### src/rtl/scl_frame_ctrl.sv
// Frame/line sequencer gating the scaler data enable.
// Optional horizontal clipping: define SCL_CTRL_CLIP_EN.
module scl_frame_ctrl #(
  parameter int PIX_W     = 12,
  parameter int LINE_W    = 11,
  parameter int DRAIN_CYC = 7
) (
  input  logic              clk,
  input  logic              rst,
  input  logic              ctrl_start,
  input  logic              ctrl_stop,
  input  logic              cfg_mode,
  input  logic              cfg_rsz,
  input  logic [PIX_W-1:0]  cfg_hact,
  input  logic [LINE_W-1:0] cfg_vact,
  input  logic              vs_i,
  input  logic              de_i,
  output logic              scl_i_data_en,
  output logic              scl_cfg_mode,
  output logic              scl_cfg_rsz,
  output logic [PIX_W-1:0]  pix_cnt,
  output logic [LINE_W-1:0] line_cnt,
  output logic              line_done,
  output logic              frame_done,
  output logic              busy,
  output logic              err_len
);

  localparam int DW =
    (DRAIN_CYC < 2) ? 1 : $clog2(DRAIN_CYC + 1);

  typedef enum logic [1:0] {
    S_IDLE,
    S_ARMED,
    S_ACTIVE,
    S_DRAIN
  } state_e;

  state_e            state_q, state_d;
  logic              mode_q, mode_d;
  logic              rsz_q, rsz_d;
  logic [PIX_W-1:0]  hact_q, hact_d;
  logic [LINE_W-1:0] vact_q, vact_d;
  logic [PIX_W-1:0]  pix_q, pix_d;
  logic [LINE_W-1:0] line_q, line_d;
  logic [DW-1:0]     cnt_q, cnt_d;
  logic              de_q, de_d;
  logic              en_q, en_d;
  logic              ld_q, ld_d;
  logic              fd_q, fd_d;
  logic              err_q, err_d;
  logic              stop_q, stop_d;
  logic              line_keep;
  logic              clip_ok;
  logic              active;

  assign active = (state_q == S_ACTIVE);

  // Vertical decimation follows the shadowed mode, never the live inputs.
  always_comb begin
    line_keep = 1'b1;
    if (mode_q) begin
      if (rsz_q) line_keep = (line_q[1:0] == 2'b00);
      else       line_keep = ~line_q[0];
    end
  end

`ifdef SCL_CTRL_CLIP_EN
  assign clip_ok = (pix_q < hact_q);
`else
  assign clip_ok = 1'b1;
`endif

  always_comb begin
    state_d = state_q;
    mode_d  = mode_q;
    rsz_d   = rsz_q;
    hact_d  = hact_q;
    vact_d  = vact_q;
    pix_d   = pix_q;
    line_d  = line_q;
    cnt_d   = cnt_q;
    err_d   = err_q;
    stop_d  = stop_q;
    ld_d    = 1'b0;
    fd_d    = 1'b0;
    de_d    = active & de_i;
    en_d    = de_i & active & line_keep & clip_ok;
    unique case (state_q)
      S_IDLE: begin
        stop_d = 1'b0;
        if (ctrl_start && !ctrl_stop) begin
          state_d = S_ARMED;
          err_d   = 1'b0;
        end
      end
      S_ARMED: begin
        if (ctrl_stop) begin
          state_d = S_IDLE;
          stop_d  = 1'b0;
        end else if (vs_i && cfg_vact != '0) begin
          state_d = S_ACTIVE;
          mode_d  = cfg_mode;
          rsz_d   = cfg_rsz;
          hact_d  = cfg_hact;
          vact_d  = cfg_vact;
          pix_d   = '0;
          line_d  = '0;
        end
      end
      S_ACTIVE: begin
        if (ctrl_stop) stop_d = 1'b1;
        if (vs_i) begin
          err_d  = 1'b1;
          mode_d = cfg_mode;
          rsz_d  = cfg_rsz;
          hact_d = cfg_hact;
          vact_d = cfg_vact;
          pix_d  = '0;
          line_d = '0;
          de_d   = 1'b0;
        end else if (de_i) begin
          if (pix_q != '1) pix_d = pix_q + 1'b1;
        end else if (de_q) begin
          ld_d   = 1'b1;
          pix_d  = '0;
          line_d = line_q + 1'b1;
          if (pix_q != hact_q) err_d = 1'b1;
          if (line_q == vact_q - LINE_W'(1)) begin
            state_d = S_DRAIN;
            cnt_d   = '0;
          end
        end
      end
      S_DRAIN: begin
        if (ctrl_stop) stop_d = 1'b1;
        if (cnt_q == DW'(DRAIN_CYC)) begin
          fd_d  = 1'b1;
          cnt_d = '0;
          if (stop_q || ctrl_stop) begin
            state_d = S_IDLE;
            stop_d  = 1'b0;
          end else begin
            state_d = S_ARMED;
          end
        end else begin
          cnt_d = cnt_q + 1'b1;
        end
      end
      default: state_d = S_IDLE;
    endcase
  end

  always_ff @(posedge clk or negedge rst) begin
    if (!rst) begin
      state_q <= S_IDLE;
      mode_q  <= 1'b0;
      rsz_q   <= 1'b0;
      hact_q  <= '0;
      vact_q  <= '0;
      pix_q   <= '0;
      line_q  <= '0;
      cnt_q   <= '0;
      de_q    <= 1'b0;
      en_q    <= 1'b0;
      ld_q    <= 1'b0;
      fd_q    <= 1'b0;
      err_q   <= 1'b0;
      stop_q  <= 1'b0;
    end else begin
      state_q <= state_d;
      mode_q  <= mode_d;
      rsz_q   <= rsz_d;
      hact_q  <= hact_d;
      vact_q  <= vact_d;
      pix_q   <= pix_d;
      line_q  <= line_d;
      cnt_q   <= cnt_d;
      de_q    <= de_d;
      en_q    <= en_d;
      ld_q    <= ld_d;
      fd_q    <= fd_d;
      err_q   <= err_d;
      stop_q  <= stop_d;
    end
  end

  assign scl_i_data_en = en_q;
  assign scl_cfg_mode  = mode_q;
  assign scl_cfg_rsz   = rsz_q;
  assign pix_cnt       = pix_q;
  assign line_cnt      = line_q;
  assign line_done     = ld_q;
  assign frame_done    = fd_q;
  assign busy          = (state_q == S_ACTIVE) |
                         (state_q == S_DRAIN);
  assign err_len       = err_q;

endmodule

### config.mk
export PLATFORM = ihp-sg13g2
export DESIGN_NAME = scl_frame_ctrl
export DESIGN_NICKNAME = d
export VERILOG_FILES = /design/src/rtl/scl_frame_ctrl.sv
export SDC_FILE = /design/constraint.sdc
export NUM_CORES = 1
export LEC_CHECK = 0
export BUFFER_PORTS_ARGS = -buffer_cell sg13g2_buf_2
export CAP_MARGIN = 25
export CORE_MARGIN = 35
export CORE_UTILIZATION = 37
export DETAILED_ROUTE_END_ITERATION = 10
export HOLD_SLACK_MARGIN = 0.06
export MAX_ROUTING_LAYER = Metal4
export PLACE_DENSITY = 0.55
export SYNTH_ARGS = -nofsm -noshare
export SYNTH_HDL_FRONTEND = slang
export SYNTH_SLANG_ARGS = --single-unit
### constraint.sdc
create_clock -name clk -period 1.2 [get_ports clk]
set_input_delay 0.24 -clock clk [delete_from_list [all_inputs] [get_ports clk]]
set_output_delay 0.24 -clock clk [all_outputs]
set_load 0.005 [all_outputs]
==> results of run 1 <==
power by group through the flow:
stage               logic (W)  registers (W)  clock network (W)
floorplan             0.00127        0.00375                  0
global placement      0.00190        0.00375                  0
detailed placement    0.00192        0.00376                  0
CTS                   0.00194        0.00374            0.00178
global route          0.00220        0.00378            0.00186
finish                0.00197        0.00373            0.00174
cells by family after synthesis:
family | Yosys count | synth area share (%)
AOI/OAI and AO/OA | 52 | 9.01
and+or+nand+nor | 125 | 20.2
xor gates and xnor gates | 31 | 7.82
DFF | 59 | 50.2
muxes | 28 | 8.83
buffers and inverters | 24 | 3.91
per-layer routing:
metal / part of all wire, % / vias to the layer above
Metal1: - / 1529
Metal2: 53 / 1237
Metal3: 47 / 18
Metal4: 0.36 / 0
Metal5: 0 / -
worst reg2reg max path, stage by stage (launching register included):
cell and delay, ns:
dfrbpq_1 0.17, or4_1 0.23, buf_4 0.09, o21ai_1 0.09, nand4_1 0.10, a221oi_1 0.19
and4_1 0.22, nand2b_1 0.08
state kept, by name, summed over array words and instances (netlist names):
name           flops
cnt_q              3
de_q               1
err_len            1
frame_done         1
hact_q            12
line_cnt          11
line_done          1
pix_cnt           12
scl_cfg_mode       1
scl_cfg_rsz        1
scl_i_data_en      1
state_q            2
stop_q             1
vact_q            11
worst max path at each step:
stage,startpoint,endpoint,slack [ns],cells past startpoint
CTS,vact_q[3],state_q[0],-0.10,7
finish,vact_q[0],state_q[0],-0.08,7
floorplan,pix_cnt[1],pix_cnt[6],-0.05,8
global route,vact_q[0],state_q[0],-0.17,8
detailed placement,cfg_vact[7],hact_q[1],-0.20,8
global placement,cfg_vact[7],pix_cnt[5],-0.20,10
layout make-up:
class | instances | share of cell area (%)
Clock buffer | 27 | 6.09
Sequential cell | 59 | 38.0
Clock inverter | 5 | 0.357
Multi-Input combinational cell | 236 | 35.9
Timing Repair Buffer | 166 | 18.6
Inverter | 14 | 1.09
layout by cell type, fill, tap and decap left out, types with 3 or more instances in the layout:
| cell | n |
|---|---|
| a21o_1 | 6 |
| a21oi_1 | 13 |
| a22oi_1 | 6 |
| and2_1 | 4 |
| and3_1 | 5 |
| and4_1 | 4 |
| buf_1 | 94 |
| buf_2 | 75 |
| buf_4 | 5 |
| buf_8 | 19 |
| dfrbpq_1 | 54 |
| dfrbpq_2 | 5 |
| inv_1 | 17 |
| mux2_1 | 28 |
| nand2_1 | 14 |
| nand2b_1 | 11 |
| nand3_1 | 12 |
| nand4_1 | 4 |
| nor2_1 | 24 |
| nor2_2 | 3 |
| nor2b_1 | 9 |
| nor3_1 | 13 |
| nor4_1 | 3 |
| nor4_2 | 6 |
| o21ai_1 | 23 |
| or3_1 | 3 |
| xnor2_1 | 14 |
| xor2_1 | 17 |
metrics by stage:
stage                     std cells  setup slack [ns]  TNS, ns  area, sq um
after CTS                       501            -0.105   -0.342         7510
after global routing            507            -0.169   -0.777         7630
after floorplan                 319           -0.0506  -0.0691         5810
after detailed placement        468            -0.201    -8.85         6990
final                           507           -0.0778   -0.191         7630
after global placement          468            -0.198    -8.49         6990
what timing repair did:
item / CTS / global route
pin swaps: 8 / 14
setup buffers: 1 / 6
gates resized for setup: 3 / 13
endpoints found under the setup margin: 12 / 44
==> impl_metrics.tcl, run 1 <==
set metrics [dict create \
    regArea_sq_mm 0.00290 \
    finalMaxSlewViolations 0 \
    leakage_nw 499 \
    fin_nets 525 \
    grt_pass1_wl_mm 20.0 \
    gr-usage-metal2_pct 11.0 \
    antenna_left 0 \
    htree_levels 4 \
    die_w_microns 195 \
    cts_tree "done" \
    grt_pass1_vias 3048 \
    grt_setup_unrepaired "yes" \
    cpPeakStageDelay_ns 0.23 \
    totalWireLength_mm 12.9 \
    synth_cells 319 \
    synthTopCellsByArea "dfrbpq_1, mux2_1, xor2_1" \
    taps 0 \
    yosys_warnings 1 \
    reg2reg_slack_ns -0.08 \
    cts_hold_buf 0 \
    finClkSkew_ns 0.00507 \
    antenna_cells 0 \
    ff2ff_path_depth 7 \
    worst-path-buf-inv 1 \
    hold_depth 2 \
    synthFlopType "dfrbpq_1" \
    dr_wl_metal4_microns 47 \
    dp_hpwl_mm 10.3 \
    hold_viol_final 0 \
    metal2Wirelength_mm 6.85 \
    core_sq_mm 0.0150 \
    worstHoldPathType "primary input to flip-flop" \
    critPathTopFamily "simple AND/OR/NAND/NOR gates" \
    setup_viol 4 \
    worst_pin_slew_ns 0.232 \
    yosysMostFrequentCell "dfrbpq_1" \
    numClockSinks 59 \
    combPwrFrac_pct 26.5 \
    antenna_found_initial 0 \
    wl_per_cell_microns 25.5 \
    pwr-share-clk_pct 23.4 \
    switching_share_pct 24.1 \
    gr-total-overflow 0 \
    vias 2784 \
    crit_slowest_cell "or4_1" \
    grt_max_degree 17 \
    post-route-period-util_pct 106 \
    start_util_pct 38.3 \
    cp_data_arrival_time_ns 1.49 \
    slew_headroom_pct 90.8 \
    busiest_layer "Metal2" \
    fin_util_pct 50.7 \
    rows 32 \
    syn_nets 350 \
    synthTopCellsByCount "dfrbpq_1, mux2_1, nor2_1" \
    seqPwrFrac_pct 50.2 \
    min-delay-start "cfg_hact[0]" \
    clockRootBuffer "buf_4" \
    drt_iter0_markers 109 \
    die_area_sq_mm 0.0379 \
    pwr_density_cell_mw_per_mm2 975 \
    cts_buffer_depth 2 \
    r2r_end "state_q[0]" \
    yosysSeqAreaShare_pct 50.2 \
    gp_congestion 0.624 \
    drv_fanout 1 \
    p_int_w 0.00565 \
    crit_chain "or4_1 > buf_4 > o21ai_1 > nand4_1 > a221oi_1 > and4_1 > nand2b_1" \
    r2r_start "vact_q[0]" \
    layout-drive-gt1-share_pct 24.5 \
    wl_metal3_mm 6.01 \
    whs_ns 0.0942 \
    period_minus_slack_ns 1.28 \
    syn_area_per_cell_sq_um 18.0 \
    maxCapViolations 0 \
    status "complete, but fails checks" \
    syn_to_final_growth_pct 32.6 \
    synth_top_cell_by_area "dfrbpq_1" \
    start_kind "flip-flop" \
    end_kind "flip-flop" \
    vdd_ir_drop_max_uv 12400 \
    worstPathMaxFanout 3 \
    multiInputGateArea_sq_mm 0.00274 \
    nFillCells 911 \
    io_pins 61 \
    max_freq_ghz 0.783 \
    placement.io_buffers 60 \
    grt_use_metal4_pct 0 \
    route.detailed.drc 0 \
    violations "fanout limit, setup timing" \
    synth_top_area_share_pct 50.2 \
    power_w 0.00744 \
    firstDrtPassIters 4 \
    ys_types 34 \
    holdPathEnd "hact_q[0]" \
    die_y_microns 195 \
    clk_pin_slew_ns 0.03 \
    numCtsBuffers 17 \
    critPathKind "flip-flop to flip-flop" \
    clk_latency_ns 0.33 \
    vias_per_cell 5.49 \
    track_usage_pct 6.42 \
    synth_seq_cells 59 \
    p_switching_w 0.00179 \
    metal3_usage_pct 7.91 \
    crit_required_ns 1.42 \
    synth_area_sq_mm 0.00576 \
    fin_ws_ns -0.0778 \
]
Note: power is estimated with default switching activity, not from simulation.
==> run 2, diff against run 1 <==
--- a/config.mk
+++ b/config.mk
@@ -7,7 +7,6 @@
 export LEC_CHECK = 0
 export BUFFER_PORTS_ARGS = -buffer_cell sg13g2_buf_2
 export CAP_MARGIN = 25
-export CORE_MARGIN = 35
 export CORE_UTILIZATION = 37
 export DETAILED_ROUTE_END_ITERATION = 10
 export HOLD_SLACK_MARGIN = 0.06
==> run 2 against run 1 <==
  * The flow still finishes with violations (fanout limit, setup timing)
  * Sequential share of layout area shrank 0.17 points
  * Setup slack lost 0.019 ns
  * First-iteration DRC count grew 23%
  * Fmax shrank 1.5%
  * Final area grew 0.57%
  * Via count grew 0.83%
  * Sequential power is essentially flat
  * Clock power is essentially flat
  * Utilization grew 0.29 points
  * Sequential cell count is the same
  * Global-route usage grew 2.7 points
  * Clock skew is essentially flat
  * Largest cell class unchanged
==> impl_metrics.tcl, run 2 (synthesized netlist as in run 1, its figures left out) <==
set metrics [dict create \
    critPathKind "flip-flop to flip-flop" \
    track_usage_pct 9.13 \
    final_cell_mix "buf_1, buf_2, dfrbpq_1, mux2_1, nor2_1" \
    worst_pin_slew_ns 0.192 \
    slew_headroom_pct 92.4 \
    worstHoldPathType "primary input to flip-flop" \
    grt_setup_unrepaired "yes" \
    io_pins 61 \
    antenna_found_initial 0 \
    cts_buffer_depth 2 \
    pwr_density_cell_mw_per_mm2 966 \
    layout_commonest_cell "buf_1" \
    fin_tns_setup_ns -0.424 \
    vias 2807 \
    placement.io_buffers 60 \
    firstDrtPassIters 4 \
    route.detailed.drc 0 \
    fin_ws_ns -0.0971 \
    vdd_ir_drop_max_uv 12100 \
    antenna_cells 0 \
    cp_data_arrival_time_ns 1.51 \
    drt_iter0_markers 134 \
    gp_congestion 0.612 \
    clk_pin_slew_ns 0.04 \
    die_w_microns 160 \
    layout-drive-gt1-share_pct 24.9 \
    grt_pass1_wl_mm 18.9 \
    syn_to_final_growth_pct 33.3 \
    clockRootBuffer "buf_4" \
    post-route-period-util_pct 108 \
    dp_hpwl_mm 9.21 \
    grt_pass1_vias 3064 \
    fin_nets 525 \
    taps 0 \
    fin_util_pct 51.0 \
    gr-total-overflow 0 \
    hold_viol_final 0 \
    core_sq_mm 0.0150 \
    end_kind "flip-flop" \
    start_kind "flip-flop" \
    setup_viol 10 \
    die_y_microns 160 \
    ff2ff_path_depth 7 \
    power_w 0.00741 \
    clk_latency_ns 0.33 \
    cts_hold_buf 0 \
    cts_tree "done" \
    htree_levels 4 \
    maxCapViolations 0 \
    grt_max_degree 17 \
    wl_per_cell_microns 23.7 \
    numCtsBuffers 17 \
    rows 32 \
    numClockSinks 59 \
    vias_per_cell 5.55 \
    hold_depth 2 \
    period_minus_slack_ns 1.30 \
    drv_fanout 1 \
    leakage_nw 503 \
    max_freq_ghz 0.771 \
    violations "fanout limit, setup timing" \
    totalWireLength_mm 12.0 \
    start_util_pct 38.3 \
    antenna_left 0 \
    status "complete, but fails checks" \
    whs_ns 0.0966 \
    die_area_sq_mm 0.0255 \
    crit_required_ns 1.41 \
    finClkSkew_ns 0.00497 \
    finalMaxSlewViolations 0 \
    worstPathMaxFanout 4 \
]
==> run 2: cell count changes in the layout (fill, tap and decap cells not counted), sizes merged <==
cell,before,now
buf,193,192
==> run 2: area by class of cell <==
class,instances,area [sq um]
Clock buffer,26,457
Clock inverter,5,27.2
Fill cell,886,7360
Inverter,14,83.5
Multi-Input combinational cell,236,2750
Sequential cell,59,2900
Timing Repair Buffer,166,1450
==> run 2: power breakdown <==
part / total (W) / switching (W) / internal (W)
registers: 0.00372 / 0.000263 / 0.00346
logic: 0.00198 / 0.000897 / 0.00108
clock network: 0.00172 / 0.000617 / 0.00110
total: 0.00741 / 0.00178 / 0.00564
==> run 2: final timing paths <==
check | end | startpoint | slack, ns
max | state_q[0] | vact_q[3] | -0.1
min | hact_q[2] | cfg_hact[2] | 0.1
max reg2reg | state_q[0] | vact_q[3] | -0.1
min reg2reg | err_len | err_len | 0.32
max in group asynchronous | hact_q[4] | rst | 0.66
min in group asynchronous | vact_q[5] | rst | 0.28
==> run 2: timing repair <==
item / 4_1_cts / 5_1_grt
setup buffers: 3 / 7
resized for setup: 4 / 19
pin swaps: 8 / 19
setup endpoints to repair: 19 / 45
==> run 2: critical path, cell delays in order (launching register included) <==
cell	delay [ns]
dfrbpq_1	0.18
or4_1	0.27
buf_1	0.13
nor3_1	0.09
a22oi_1	0.09
o21ai_1	0.13
and4_1	0.21
nand2b_1	0.08
==> run 2: metal layers <==
metal / routed length [microns] / global-route usage (%) / vias to the layer above
Metal2: 6190 / 15.1 / 1254
Metal5: 0 / - / -
Metal4: 69 / 0 / 0
Metal1: - / - / 1533
Metal3: 5710 / 11.5 / 20
==> run 2: through the flow <==
step / instances / setup slack, ns / cell area, sq um
after floorplan: 319 / -0.0506 / 5810
after global placement: 465 / -0.239 / 6960
after CTS: 499 / -0.116 / 7500
after detailed placement: 465 / -0.309 / 6960
final: 506 / -0.0971 / 7670
after global routing: 506 / -0.247 / 7670
==> run 3, diff against run 2 <==
==> constraint.sdc (replaced) <==
create_clock -name clk -period 1.2 [get_ports clk]
set_input_delay 0.06 -clock clk [delete_from_list [all_inputs] [get_ports clk]]
set_output_delay 0.06 -clock clk [all_outputs]
set_load 0.005 [all_outputs]
==> run 3 against run 2 <==
  * The run still ends with fanout limit, setup timing unresolved
  * Power up 0.67%
  * Clock power barely moved
  * Global-route usage increased by 0.14 points
  * Clock-buffer cell count rose by 1
  * Largest cell class unchanged
==> impl_metrics.tcl, run 3 (synthesized netlist as in run 1, its figures left out) <==
set metrics [dict create \
    status "complete, but fails checks" \
    violations "fanout limit, setup timing" \
    htree_levels 4 \
    route.detailed.drc 0 \
    top_layer_used "Metal4" \
    post-route-period-util_pct 106 \
    maxCapViolations 0 \
    antenna_found_initial 0 \
    wl_metal3_mm 5.51 \
    antenna_cells 0 \
    numClockSinks 59 \
    final_cell_mix "buf_1, buf_2, dfrbpq_1, dlygate4sd3_1, mux2_1" \
    gr-total-overflow 0 \
    gp_congestion 0.628 \
    numCtsBuffers 17 \
    place_ws_ns -0.115 \
    worst-path-buf-inv 1 \
    clk_latency_ns 0.34 \
    max_freq_ghz 0.789 \
    worstPathMaxFanout 3 \
    cpPeakStageDelay_ns 0.22 \
    whs_ns 0.231 \
    grt_max_degree 17 \
    finClkSkew_ns 0.00792 \
    totalWireLength_mm 12.0 \
    start_util_pct 38.3 \
    worstHoldPathType "primary input to flip-flop" \
    layout_commonest_cell "buf_1" \
    clockRootBuffer "buf_4" \
    period_minus_slack_ns 1.27 \
    vias_per_cell 5.46 \
    fin_tns_setup_ns -0.214 \
    layout-drive-gt1-share_pct 23.6 \
    antenna_left 0 \
    hold_viol_final 0 \
    drv_fanout 1 \
    worst_pin_slew_ns 0.242 \
    die_w_microns 160 \
    grt_pass1_wl_mm 19.2 \
    placement.io_buffers 60 \
    grt_pass1_vias 3082 \
    clk_pin_slew_ns 0.03 \
    wl_per_cell_microns 23.2 \
    vdd_ir_drop_max_uv 10500 \
    critPathTopFamily "simple AND/OR/NAND/NOR gates" \
    crit_chain "or4_1 > buf_1 > nor2_2 > mux2_1 > a221oi_1 > and4_1 > nand2b_1" \
    fin_ws_ns -0.0678 \
    metal2Wirelength_mm 6.33 \
    pwr_density_cell_mw_per_mm2 933 \
    taps 0 \
    cts_tree "done" \
    die_area_sq_mm 0.0255 \
    slew_headroom_pct 90.4 \
    crit_slowest_cell "or4_1" \
    grt_setup_unrepaired "yes" \
    end_kind "flip-flop" \
    fin_nets 536 \
    die_y_microns 160 \
    firstDrtPassIters 4 \
    track_usage_pct 9.28 \
    dr_wl_metal4_microns 181 \
    core_sq_mm 0.0150 \
    cts_buffer_depth 2 \
    finalMaxSlewViolations 0 \
    io_pins 61 \
    setup_viol 4 \
    vias 2828 \
    leakage_nw 489 \
    dp_hpwl_mm 9.25 \
    critPathKind "flip-flop to flip-flop" \
    syn_to_final_growth_pct 39.0 \
    start_kind "flip-flop" \
    power_w 0.00746 \
    drt_iter0_markers 124 \
    crit_required_ns 1.42 \
    cp_data_arrival_time_ns 1.49 \
    rows 32 \
]
## run 3: final cells by class
| cell class | count | area, sq um |
|---|---|---|
| Fill cell | 872 | 7040 |
| Sequential cell | 59 | 2900 |
| Multi-Input combinational cell | 236 | 2730 |
| Timing Repair Buffer | 177 | 1800 |
| Clock buffer | 27 | 464 |
| Inverter | 14 | 83.5 |
| Clock inverter | 5 | 27.2 |
## run 3: repair_timing
| action | CTS | global route |
|---|---|---|
| endpoints found under the setup margin | 14 | 45 |
| endpoints found under the hold margin | 33 | 0 |
| pin swaps | 10 | 14 |
| hold buffers | 30 | 0 |
| setup buffers | 3 | 4 |
| resized for setup | 2 | 15 |
## run 3: path summary, 6_finish.rpt
| path | start | end | slack (ns) | cells after the start |
|---|---|---|---|---|
| min reg2reg | err_len | err_len | 0.31 | 2 |
| min | cfg_vact[9] | state_q[1] | 0.23 | 6 |
| max in group asynchronous | rst | frame_done | 0.41 | 4 |
| max reg2reg | vact_q[0] | state_q[0] | -0.07 | 7 |
| min in group asynchronous | rst | vact_q[2] | 0.36 | 2 |
| max | vact_q[0] | state_q[0] | -0.07 | 7 |
## run 3: worst min-delay path: stages
cell and delay (ns):
buf_2 0.06, nor3_1 0.04, nand3_1 0.07, and2_1 0.11, buf_1 0.10, a21o_1 0.07
## run 3: metrics by stage
| step | util, % | area (sq um) | instances |
|---|---|---|---|
| finish | 53.2 | 8000 | 518 |
| global route | 53.2 | 8000 | 518 |
| floorplan | - | 5770 | 319 |
| detailed placement | 45.6 | 6850 | 449 |
| CTS | 52.3 | 7870 | 514 |
| global placement | 45.6 | 6850 | 449 |
## run 3: where the power goes
group | internal (W) | switching, W
Combinational | 0.00113 | 0.000895
Sequential | 0.00346 | 0.000266
Clock | 0.00111 | 0.000609
## run 3: per-layer routing
layer | GRT usage, % | up-vias
Metal1 | - | 1560
Metal2 | 16.2 | 1238
Metal3 | 11.1 | 30
Metal4 | 0 | 0
Metal5 | - | -
